## config.mk

```make
export PLATFORM = asap7
export DESIGN_NAME = decode_stage_flat
export DESIGN_NICKNAME = d
export VERILOG_FILES = /design/src/rtl/rv_pkg.sv /design/src/rtl/decode_stage_if.sv /design/src/rtl/decode_skid_buf.sv /design/src/rtl/decode_stage.sv /design/src/flat_wrapper.sv
export SDC_FILE = /design/constraint.sdc
export NUM_CORES = 1
export LEC_CHECK = 0
export ABC_AREA = 1
export BUFFER_PORTS_ARGS = -buffer_cell BUFx2_ASAP7_75t_R
export CAP_MARGIN = 20
export CORE_MARGIN = 1
export CORE_UTILIZATION = 25
export CORNER = WC
export CTS_CLUSTER_DIAMETER = 8
export DETAILED_ROUTE_END_ITERATION = 7
export GPL_TIMING_DRIVEN = 0
export HOLD_SLACK_MARGIN = 5.0
export PLACE_DENSITY_LB_ADDON = 0.15
export SKIP_CTS_REPAIR_TIMING = 1
export SLEW_MARGIN = 40
export SYNTH_ARGS = -nofsm -noshare
export SYNTH_HDL_FRONTEND = slang
export SYNTH_SLANG_ARGS = --single-unit
```

## constraint.sdc

```tcl
# times in ps, capacitances in fF
create_clock -name clk -period 832 [get_ports clk]
set_input_delay 166.4 -clock clk [delete_from_list [all_inputs] [get_ports clk]]
set_output_delay 166.4 -clock clk [all_outputs]
set_load 1 [all_outputs]
```

## src/rtl/rv_pkg.sv

```systemverilog
// rv_pkg: RV32I opcodes, alu_op codes and the decoded bundle shared by
// the decode stage and its consumers.
package rv_pkg;

  localparam int XLEN = 32;

  localparam logic [3:0] ALU_ADD  = 4'b0000;
  localparam logic [3:0] ALU_SUB  = 4'b0001;
  localparam logic [3:0] ALU_SLT  = 4'b0010;
  localparam logic [3:0] ALU_SLTU = 4'b0011;
  localparam logic [3:0] ALU_SLL  = 4'b0100;
  localparam logic [3:0] ALU_XOR  = 4'b0101;
  localparam logic [3:0] ALU_SRL  = 4'b0110;
  localparam logic [3:0] ALU_SRA  = 4'b0111;
  localparam logic [3:0] ALU_OR   = 4'b1000;
  localparam logic [3:0] ALU_AND  = 4'b1001;
  localparam logic [3:0] ALU_NOP  = 4'b1010;
  localparam logic [3:0] ALU_BGE  = 4'b1011;

  localparam logic [6:0] OP_LUI    = 7'b0110111;
  localparam logic [6:0] OP_AUIPC  = 7'b0010111;
  localparam logic [6:0] OP_JAL    = 7'b1101111;
  localparam logic [6:0] OP_JALR   = 7'b1100111;
  localparam logic [6:0] OP_BRANCH = 7'b1100011;
  localparam logic [6:0] OP_LOAD   = 7'b0000011;
  localparam logic [6:0] OP_STORE  = 7'b0100011;
  localparam logic [6:0] OP_IMM    = 7'b0010011;
  localparam logic [6:0] OP_OP     = 7'b0110011;
  localparam logic [6:0] OP_FENCE  = 7'b0001111;
  localparam logic [6:0] OP_SYSTEM = 7'b1110011;

  typedef struct packed {
    logic [XLEN-1:0] pc;
    logic [3:0]      alu_op;
    logic            src_a_pc;
    logic            src_b_imm;
    logic [XLEN-1:0] imm;
    logic [4:0]      rs1;
    logic [4:0]      rs2;
    logic [4:0]      rd;
    logic            reg_write;
    logic            mem_read;
    logic            mem_write;
    logic            branch;
    logic            branch_inv;
    logic            jump;
    logic            jalr;
    logic            illegal;
  } dec_t;

  function automatic dec_t dec_rst();
    dec_t d;
    d = '0;
    d.alu_op = ALU_NOP;
    return d;
  endfunction

  localparam dec_t DEC_RST = dec_rst();

  // alt selects SUB/SRA over ADD/SRL
  function automatic logic [3:0] alu_of(
    logic [2:0] f3,
    logic       alt
  );
    logic [3:0] r;
    case (f3)
      3'b000:  r = alt ? ALU_SUB : ALU_ADD;
      3'b001:  r = ALU_SLL;
      3'b010:  r = ALU_SLT;
      3'b011:  r = ALU_SLTU;
      3'b100:  r = ALU_XOR;
      3'b101:  r = alt ? ALU_SRA : ALU_SRL;
      3'b110:  r = ALU_OR;
      default: r = ALU_AND;
    endcase
    return r;
  endfunction

endpackage

```

## src/rtl/decode_stage_if.sv

```systemverilog
// decode_stage_if: fetch-side and ALU-side valid/ready bundle of the
// decode stage; slave is the decoder, master is its environment.
interface decode_stage_if;
  import rv_pkg::*;

  logic            in_valid;
  logic            in_ready;
  logic [31:0]     in_instr;
  logic [XLEN-1:0] in_pc;
  logic            out_valid;
  logic            out_ready;
  logic [XLEN-1:0] out_pc;
  logic [3:0]      alu_op;
  logic            alu_src_a_pc;
  logic            alu_src_b_imm;
  logic [XLEN-1:0] imm;
  logic [4:0]      rs1_addr;
  logic [4:0]      rs2_addr;
  logic [4:0]      rd_addr;
  logic            reg_write;
  logic            mem_read;
  logic            mem_write;
  logic            branch;
  logic            branch_inv;
  logic            jump;
  logic            jalr;
  logic            illegal;

  modport slave (
    input  in_valid, in_instr, in_pc, out_ready,
    output in_ready, out_valid, out_pc, alu_op,
    output alu_src_a_pc, alu_src_b_imm, imm,
    output rs1_addr, rs2_addr, rd_addr,
    output reg_write, mem_read, mem_write,
    output branch, branch_inv, jump, jalr, illegal
  );

  modport master (
    output in_valid, in_instr, in_pc, out_ready,
    input  in_ready, out_valid, out_pc, alu_op,
    input  alu_src_a_pc, alu_src_b_imm, imm,
    input  rs1_addr, rs2_addr, rd_addr,
    input  reg_write, mem_read, mem_write,
    input  branch, branch_inv, jump, jalr, illegal
  );

endinterface

```

## src/rtl/decode_skid_buf.sv

```systemverilog
// decode_skid_buf: 2-entry valid/ready buffer; in_ready is registered
// so there is no combinational out_ready -> in_ready path.
module decode_skid_buf #(
  parameter int           W   = 8,
  parameter logic [W-1:0] RST = '0
) (
  input  logic         clk,
  input  logic         rst_n,
  input  logic         in_valid,
  output logic         in_ready,
  input  logic [W-1:0] in_data,
  output logic         out_valid,
  input  logic         out_ready,
  output logic [W-1:0] out_data
);

  logic         rdy_q;
  logic         skid_v;
  logic [W-1:0] skid_d;
  logic         main_free;
  logic         in_fire;
  logic         skid_v_nx;

  assign in_ready  = rdy_q;
  assign main_free = !out_valid || out_ready;
  assign in_fire   = in_valid && rdy_q;

  // rdy_q mirrors the skid slot being empty, one cycle ahead
  always_comb begin
    skid_v_nx = skid_v;
    if (main_free) skid_v_nx = 1'b0;
    else if (in_fire) skid_v_nx = 1'b1;
  end

  always_ff @(posedge clk) begin
    if (!rst_n) begin
      out_valid <= 1'b0;
      out_data  <= RST;
      skid_v    <= 1'b0;
      skid_d    <= RST;
      rdy_q     <= 1'b0;
    end else begin
      skid_v <= skid_v_nx;
      rdy_q  <= !skid_v_nx;
      if (main_free) begin
        if (skid_v) begin
          out_data  <= skid_d;
          out_valid <= 1'b1;
        end else if (in_fire) begin
          out_data  <= in_data;
          out_valid <= 1'b1;
        end else begin
          out_valid <= 1'b0;
        end
      end else if (in_fire) begin
        skid_d <= in_data;
      end
    end
  end

endmodule

```

## src/rtl/decode_stage.sv

```systemverilog
// decode_stage: registered RV32I decoder feeding the ALU stage.
// DECODE_SKID_EN selects a 2-entry skid buffer instead of one register.
module decode_stage
  import rv_pkg::*;
(
  input logic           clk,
  input logic           rst_n,
  decode_stage_if.slave bus
);

  logic [31:0]     ins;
  logic [6:0]      opc;
  logic [2:0]      f3;
  logic [6:0]      f7;
  logic            f7_zero;
  logic            f7_alt;
  logic            ill;
  logic [XLEN-1:0] imm_i;
  logic [XLEN-1:0] imm_s;
  logic [XLEN-1:0] imm_b;
  logic [XLEN-1:0] imm_u;
  dec_t            d;
  dec_t            q;

  assign ins     = bus.in_instr;
  assign opc     = ins[6:0];
  assign f3      = ins[14:12];
  assign f7      = ins[31:25];
  assign f7_zero = (f7 == 7'b0000000);
  assign f7_alt  = (f7 == 7'b0100000);
  assign imm_i   = {{20{ins[31]}}, ins[31:20]};
  assign imm_s   = {{20{ins[31]}}, ins[31:25], ins[11:7]};
  assign imm_b   = {{19{ins[31]}}, ins[31], ins[7],
                    ins[30:25], ins[11:8], 1'b0};
  assign imm_u   = {ins[31:12], 12'b0};

  always_comb begin
    d        = '0;
    d.pc     = bus.in_pc;
    d.alu_op = ALU_NOP;
    d.rs1    = ins[19:15];
    d.rs2    = ins[24:20];
    d.rd     = ins[11:7];
    ill      = 1'b0;
    unique case (1'b1)
      opc == OP_OP: begin
        d.alu_op    = alu_of(f3, f7[5]);
        d.reg_write = 1'b1;
        ill = !(f7_zero ||
                (f7_alt && (f3 == 3'b000 || f3 == 3'b101)));
      end
      opc == OP_IMM: begin
        d.alu_op    = alu_of(f3, f3 == 3'b101 && f7[5]);
        d.src_b_imm = 1'b1;
        d.reg_write = 1'b1;
        d.imm = (f3 == 3'b001 || f3 == 3'b101)
              ? {27'b0, ins[24:20]} : imm_i;
        ill = (f3 == 3'b001 && !f7_zero) ||
              (f3 == 3'b101 && !f7_zero && !f7_alt);
      end
      opc == OP_LUI: begin
        d.alu_op    = ALU_ADD;
        d.rs1       = 5'd0;
        d.src_b_imm = 1'b1;
        d.imm       = imm_u;
        d.reg_write = 1'b1;
      end
      opc == OP_AUIPC: begin
        d.alu_op    = ALU_ADD;
        d.src_a_pc  = 1'b1;
        d.src_b_imm = 1'b1;
        d.imm       = imm_u;
        d.reg_write = 1'b1;
      end
      opc == OP_LOAD: begin
        d.alu_op    = ALU_ADD;
        d.src_b_imm = 1'b1;
        d.imm       = imm_i;
        d.mem_read  = 1'b1;
        d.reg_write = 1'b1;
        ill = (f3 == 3'b011) || (f3[2:1] == 2'b11);
      end
      opc == OP_STORE: begin
        d.alu_op    = ALU_ADD;
        d.src_b_imm = 1'b1;
        d.imm       = imm_s;
        d.mem_write = 1'b1;
        d.rd        = 5'd0;
        ill = f3[2] || (f3 == 3'b011);
      end
      // ALU computes the link value pc+4; the target adder is separate
      opc == OP_JAL || opc == OP_JALR: begin
        d.alu_op    = ALU_ADD;
        d.src_a_pc  = 1'b1;
        d.src_b_imm = 1'b1;
        d.imm       = 32'd4;
        d.jump      = 1'b1;
        d.jalr      = (opc == OP_JALR);
        d.reg_write = 1'b1;
        ill = (opc == OP_JALR) && (f3 != 3'b000);
      end
      opc == OP_BRANCH: begin
        d.branch = 1'b1;
        d.imm    = imm_b;
        case (f3)
          3'b000: d.alu_op = ALU_SUB;
          3'b001: begin
            d.alu_op     = ALU_SUB;
            d.branch_inv = 1'b1;
          end
          3'b100: begin
            d.alu_op     = ALU_SLT;
            d.branch_inv = 1'b1;
          end
          3'b101: begin
            d.alu_op     = ALU_BGE;
            d.branch_inv = 1'b1;
          end
          3'b110: begin
            d.alu_op     = ALU_SLTU;
            d.branch_inv = 1'b1;
          end
          3'b111: d.alu_op = ALU_SLTU;
          default: ill = 1'b1;
        endcase
      end
      opc == OP_FENCE: begin
        d.alu_op = ALU_NOP;
      end
      default: ill = 1'b1;
    endcase
    if (ill) begin
      d.alu_op     = ALU_NOP;
      d.src_a_pc   = 1'b0;
      d.src_b_imm  = 1'b0;
      d.imm        = '0;
      d.reg_write  = 1'b0;
      d.mem_read   = 1'b0;
      d.mem_write  = 1'b0;
      d.branch     = 1'b0;
      d.branch_inv = 1'b0;
      d.jump       = 1'b0;
      d.jalr       = 1'b0;
    end
    d.illegal = ill;
    if (d.rd == 5'd0) d.reg_write = 1'b0;
  end

`ifdef DECODE_SKID_EN
  decode_skid_buf #(
    .W   ($bits(dec_t)),
    .RST (DEC_RST)
  ) u_skid (
    .clk       (clk),
    .rst_n     (rst_n),
    .in_valid  (bus.in_valid),
    .in_ready  (bus.in_ready),
    .in_data   (d),
    .out_valid (bus.out_valid),
    .out_ready (bus.out_ready),
    .out_data  (q)
  );
`else
  logic v_q;
  dec_t q_r;

  assign bus.in_ready  = rst_n && (!v_q || bus.out_ready);
  assign bus.out_valid = v_q;
  assign q             = q_r;

  always_ff @(posedge clk) begin
    if (!rst_n) begin
      v_q <= 1'b0;
      q_r <= DEC_RST;
    end else if (bus.in_valid && bus.in_ready) begin
      v_q <= 1'b1;
      q_r <= d;
    end else if (bus.out_ready) begin
      v_q <= 1'b0;
    end
  end
`endif

  assign bus.out_pc        = q.pc;
  assign bus.alu_op        = q.alu_op;
  assign bus.alu_src_a_pc  = q.src_a_pc;
  assign bus.alu_src_b_imm = q.src_b_imm;
  assign bus.imm           = q.imm;
  assign bus.rs1_addr      = q.rs1;
  assign bus.rs2_addr      = q.rs2;
  assign bus.rd_addr       = q.rd;
  assign bus.reg_write     = q.reg_write;
  assign bus.mem_read      = q.mem_read;
  assign bus.mem_write     = q.mem_write;
  assign bus.branch        = q.branch;
  assign bus.branch_inv    = q.branch_inv;
  assign bus.jump          = q.jump;
  assign bus.jalr          = q.jalr;
  assign bus.illegal       = q.illegal;

endmodule

```

## src/flat_wrapper.sv

```systemverilog
// flat-port wrapper written by rule: the top's interface ports become plain ports
module decode_stage_flat import rv_pkg::*;
  (clk, rst_n, bus_in_valid, bus_in_instr, bus_in_pc, bus_out_ready, bus_in_ready, bus_out_valid, bus_out_pc, bus_alu_op, bus_alu_src_a_pc, bus_alu_src_b_imm, bus_imm, bus_rs1_addr, bus_rs2_addr, bus_rd_addr, bus_reg_write, bus_mem_read, bus_mem_write, bus_branch, bus_branch_inv, bus_jump, bus_jalr, bus_illegal);
  decode_stage_if bus_i ();
  input logic clk;
  input logic rst_n;
  input wire logic [$bits(bus_i.in_valid)-1:0] bus_in_valid;
  input wire logic [$bits(bus_i.in_instr)-1:0] bus_in_instr;
  input wire logic [$bits(bus_i.in_pc)-1:0] bus_in_pc;
  input wire logic [$bits(bus_i.out_ready)-1:0] bus_out_ready;
  output wire logic [$bits(bus_i.in_ready)-1:0] bus_in_ready;
  output wire logic [$bits(bus_i.out_valid)-1:0] bus_out_valid;
  output wire logic [$bits(bus_i.out_pc)-1:0] bus_out_pc;
  output wire logic [$bits(bus_i.alu_op)-1:0] bus_alu_op;
  output wire logic [$bits(bus_i.alu_src_a_pc)-1:0] bus_alu_src_a_pc;
  output wire logic [$bits(bus_i.alu_src_b_imm)-1:0] bus_alu_src_b_imm;
  output wire logic [$bits(bus_i.imm)-1:0] bus_imm;
  output wire logic [$bits(bus_i.rs1_addr)-1:0] bus_rs1_addr;
  output wire logic [$bits(bus_i.rs2_addr)-1:0] bus_rs2_addr;
  output wire logic [$bits(bus_i.rd_addr)-1:0] bus_rd_addr;
  output wire logic [$bits(bus_i.reg_write)-1:0] bus_reg_write;
  output wire logic [$bits(bus_i.mem_read)-1:0] bus_mem_read;
  output wire logic [$bits(bus_i.mem_write)-1:0] bus_mem_write;
  output wire logic [$bits(bus_i.branch)-1:0] bus_branch;
  output wire logic [$bits(bus_i.branch_inv)-1:0] bus_branch_inv;
  output wire logic [$bits(bus_i.jump)-1:0] bus_jump;
  output wire logic [$bits(bus_i.jalr)-1:0] bus_jalr;
  output wire logic [$bits(bus_i.illegal)-1:0] bus_illegal;
  assign bus_i.in_valid = bus_in_valid;
  assign bus_i.in_instr = bus_in_instr;
  assign bus_i.in_pc = bus_in_pc;
  assign bus_i.out_ready = bus_out_ready;
  assign bus_in_ready = bus_i.in_ready;
  assign bus_out_valid = bus_i.out_valid;
  assign bus_out_pc = bus_i.out_pc;
  assign bus_alu_op = bus_i.alu_op;
  assign bus_alu_src_a_pc = bus_i.alu_src_a_pc;
  assign bus_alu_src_b_imm = bus_i.alu_src_b_imm;
  assign bus_imm = bus_i.imm;
  assign bus_rs1_addr = bus_i.rs1_addr;
  assign bus_rs2_addr = bus_i.rs2_addr;
  assign bus_rd_addr = bus_i.rd_addr;
  assign bus_reg_write = bus_i.reg_write;
  assign bus_mem_read = bus_i.mem_read;
  assign bus_mem_write = bus_i.mem_write;
  assign bus_branch = bus_i.branch;
  assign bus_branch_inv = bus_i.branch_inv;
  assign bus_jump = bus_i.jump;
  assign bus_jalr = bus_i.jalr;
  assign bus_illegal = bus_i.illegal;
  decode_stage u_core (.clk(clk), .rst_n(rst_n), .bus(bus_i));
endmodule
```

==> run_results.csv <==
group,metric,value,unit
clock_network,cts.clk_slew.worst_paths,54,ps
placed_design,gp_congestion,0.547,
synthesis,yosys.area_share.simple,0.263,
timing,slew_headroom,0.532,
synthesis,synth_cells,653,
worst_setup_path,path_buf_inv,3,
route,drt_first_pass_iters,3,
timing,hold_viol_final,0,
clock_network,htree_levels,3,
pwr,powerDensity,2360,nW/µm²
clock_network,clockBufferDepth,2,
timing,rsz0062_at_grt,"false",
synthesis,ys_seq_area_frac,0.351,
layout,nNetsFinal,889,
placed_design,place_ws,216,ps
die,die_y,19.7,µm
global_route,grt_remaining_overflow,0,
layout,syn2layout_area_growth,23.2,%
layout,ff_latch_area,27.4,µm²
worst_setup_path,crit_slowest_cell,"DFFHQNx1",
placed_design,dpl.hpwl,1720,µm
timing,setup_ws,273,ps
clock_network,clock_sinks,94,
outcome,status,"finished clean",
route,route.detailed.drc,0,
global_route,grt_usage,0.0674,
worst_setup_path,cpPeakStageDelay,103,ps
clock_network,cts_made_buffers,9,
worst_setup_path,crit_top_cell,"BUFx2",
die,start_util,0.252,
worst_setup_path,worstPathRequired,666,ps
die,dieArea,387,µm²
route,wirelength,2130,µm
clock_network,cts_root_buf,"BUFx4",
die,die_w,19.7,µm
pwr,p_leak,1220,nW
pwr,ir_worst_vdd,0.885,mV
route,wirelength_m2,907,µm
global_route,grt_pass1_vias,5804,
worst_setup_path,crit_chain,"OAI21x1 -> INVx1 -> BUFx2 -> BUFx2",
route,vias,5905,
die,ios,163,
synthesis,synth_area,78.0,µm²
synthesis,synth_comb_area_leader,"simple AND/OR/NAND/NOR gates",
route,route.m4.wl,138,µm
worst_hold_path,hold_class,"input pin to flip-flop",
job,cap_violations,0,
synthesis,synth.net_count,721,
route,ant_nets,0,
global_route,grt_pass1_wl,3200,µm
placed_design,port_buffers,157,
clock_network,tritoncts,"built",
timing,fin_setup_tns,0,ps
timing,finalSetupViolCount,0,
clock_network,clk_latency,101,ps
timing,worstMarginPinSlew,150,ps
worst_setup_path,cp_data_arrival_time,392,ps
layout,multiInputGateArea,41.0,µm²
worst_setup_path,startpoint_type,"flip-flop",
timing,max_freq,1790,MHz
worst_setup_path,criticalPathCategory,"flip-flop to primary output",
synthesis,synthXorXnorAreaFrac,0,
synthesis,avgSynthCellArea,0.119,µm²
route,wl_m3,954,µm
synthesis,synth_compound_area_frac,0.262,
timing,fin_skew,7.92,ps
timing,drv_slew,0,
route,drt_iter0_drc,106,
worst_setup_path,crit_path_max_fanout,10,
synthesis,yosys_warnings,1,
route,avgRoutedWirePerCell,2.23,µm
route,vias_per_cell,6.18,
global_route,grt_max_degree,20,
worst_setup_path,crit_family,"buffers and inverters",
synthesis,synth_cell_types,24,
timing,min_period_over_period,0.672,
layout,post-route-util,0.311,
timing,fin_crit,559,ps
die,coreArea,309,µm²
die,rows,65,
layout,diodes,0,
synthesis,ys_seq_elements,94,
worst_setup_path,worstSetupEndpointType,"primary output",
layout,fillCellCount,1622,
layout,drive_gt1_frac,0.303,
synthesis,synth-adder-area-share,0,
-- per-layer routing --
layer,vias to the layer above,GRT usage
M7,-,0
M6,0,0
M5,8,0.0278
M4,128,0.0196
M3,252,0.128
M2,3077,0.154
M1,2440,-
-- where the power goes --
group	internal (W)	total (W)	switching (W)	leakage (nW)
registers	0.000110	0.000111	0.00000127	250
logic	0.0000163	0.0000407	0.0000235	931
clock network	0.0000301	0.0000750	0.0000449	39.0
total	0.000156	0.000227	0.0000696	1220
-- synth_stat cells --
cell type    n  area (µm²)
AO21x1      95        8.31
OAI21x1     33        3.85
AND2x2       8       0.700
AND3x1      45        3.94
NOR2x2       1       0.146
NOR3x1       7        1.12
OR4x1        1       0.102
OR3x1        5       0.437
AO22x1       3       0.394
AOI211x1     1       0.175
NAND2x1     42        3.67
OA21x2       7       0.714
OA211x2      6       0.700
INVx1      119        5.21
NOR2x1      33        2.89
OA22x2       1       0.146
BUFx6f       7        1.02
NOR3x2       1       0.292
BUFx2       44        3.21
NAND3x1     45        7.22
BUFx4f       1       0.117
DFFHQNx1    94        27.4
AOI21x1     53        6.18
INVx2        1      0.0583
-- final cells by class --
| class | count | area share |
|---|---|---|
| Sequential cell | 94 | 0.285 |
| Buffer | 52 | 0.0452 |
| Multi-Input combinational cell | 387 | 0.426 |
| Inverter | 120 | 0.0548 |
| Clock inverter | 6 | 0.0156 |
| Timing Repair Buffer | 157 | 0.119 |
| Tap cell | 130 | 0.0394 |
| Clock buffer | 10 | 0.0141 |
-- state kept, by name (all words and copies together), names as in the netlist, 4 cells and up --
register,cells
u_core.bus.rs1_addr,5
u_core.bus.imm,32
u_core.bus.rs2_addr,5
u_core.bus.out_pc,32
u_core.bus.alu_op,4
u_core.bus.rd_addr,5
-- final timing paths --
| check | start | end | slack [ps] | cells after the start |
|---|---|---|---|---|
| worst max-delay path | u_core.bus.out_valid | bus_in_ready | 273 | 4 |
| worst min-delay path | bus_in_pc[17] | u_core.bus.out_pc[17] | 86 | 2 |
| worst max register to register | u_core.bus.out_valid | u_core.bus.rs2_addr[0] | 348 | 7 |
| worst min register to register | u_core.bus.rs1_addr[2] | u_core.bus.rs1_addr[2] | 97 | 2 |
-- layout by cell type (no fill, tap or decap), drive strengths merged, types with 5 or more instances in the layout --
cell type  count
AND2           8
AND3          45
AO21          95
AOI21         53
BUF          219
DFFHQN        94
INV          122
NAND2         42
NAND3         45
NOR2          34
NOR3           8
OA21           7
OA211          6
OAI21         33
OR3            5
-- logic make-up after synthesis --
family          count (synthesis)
buf+inv                       172
simple gates                  188
flops                          94
compound gates                199
-- stage by stage --
step	power, W	instances	hold WS (ps)	instance area [µm²]
2_1_floorplan	0.000142	653	92.5	78.0
3_3_place_gp	0.000157	940	97.3	93.2
3_5_place_dp	0.000157	940	96.8	93.2
4_1_cts	0.000230	956	81.5	96.1
5_1_grt	0.000235	956	76.2	96.1
6_report	0.000227	956	86.4	96.1
Note: power is estimated with default switching activity, not from simulation.
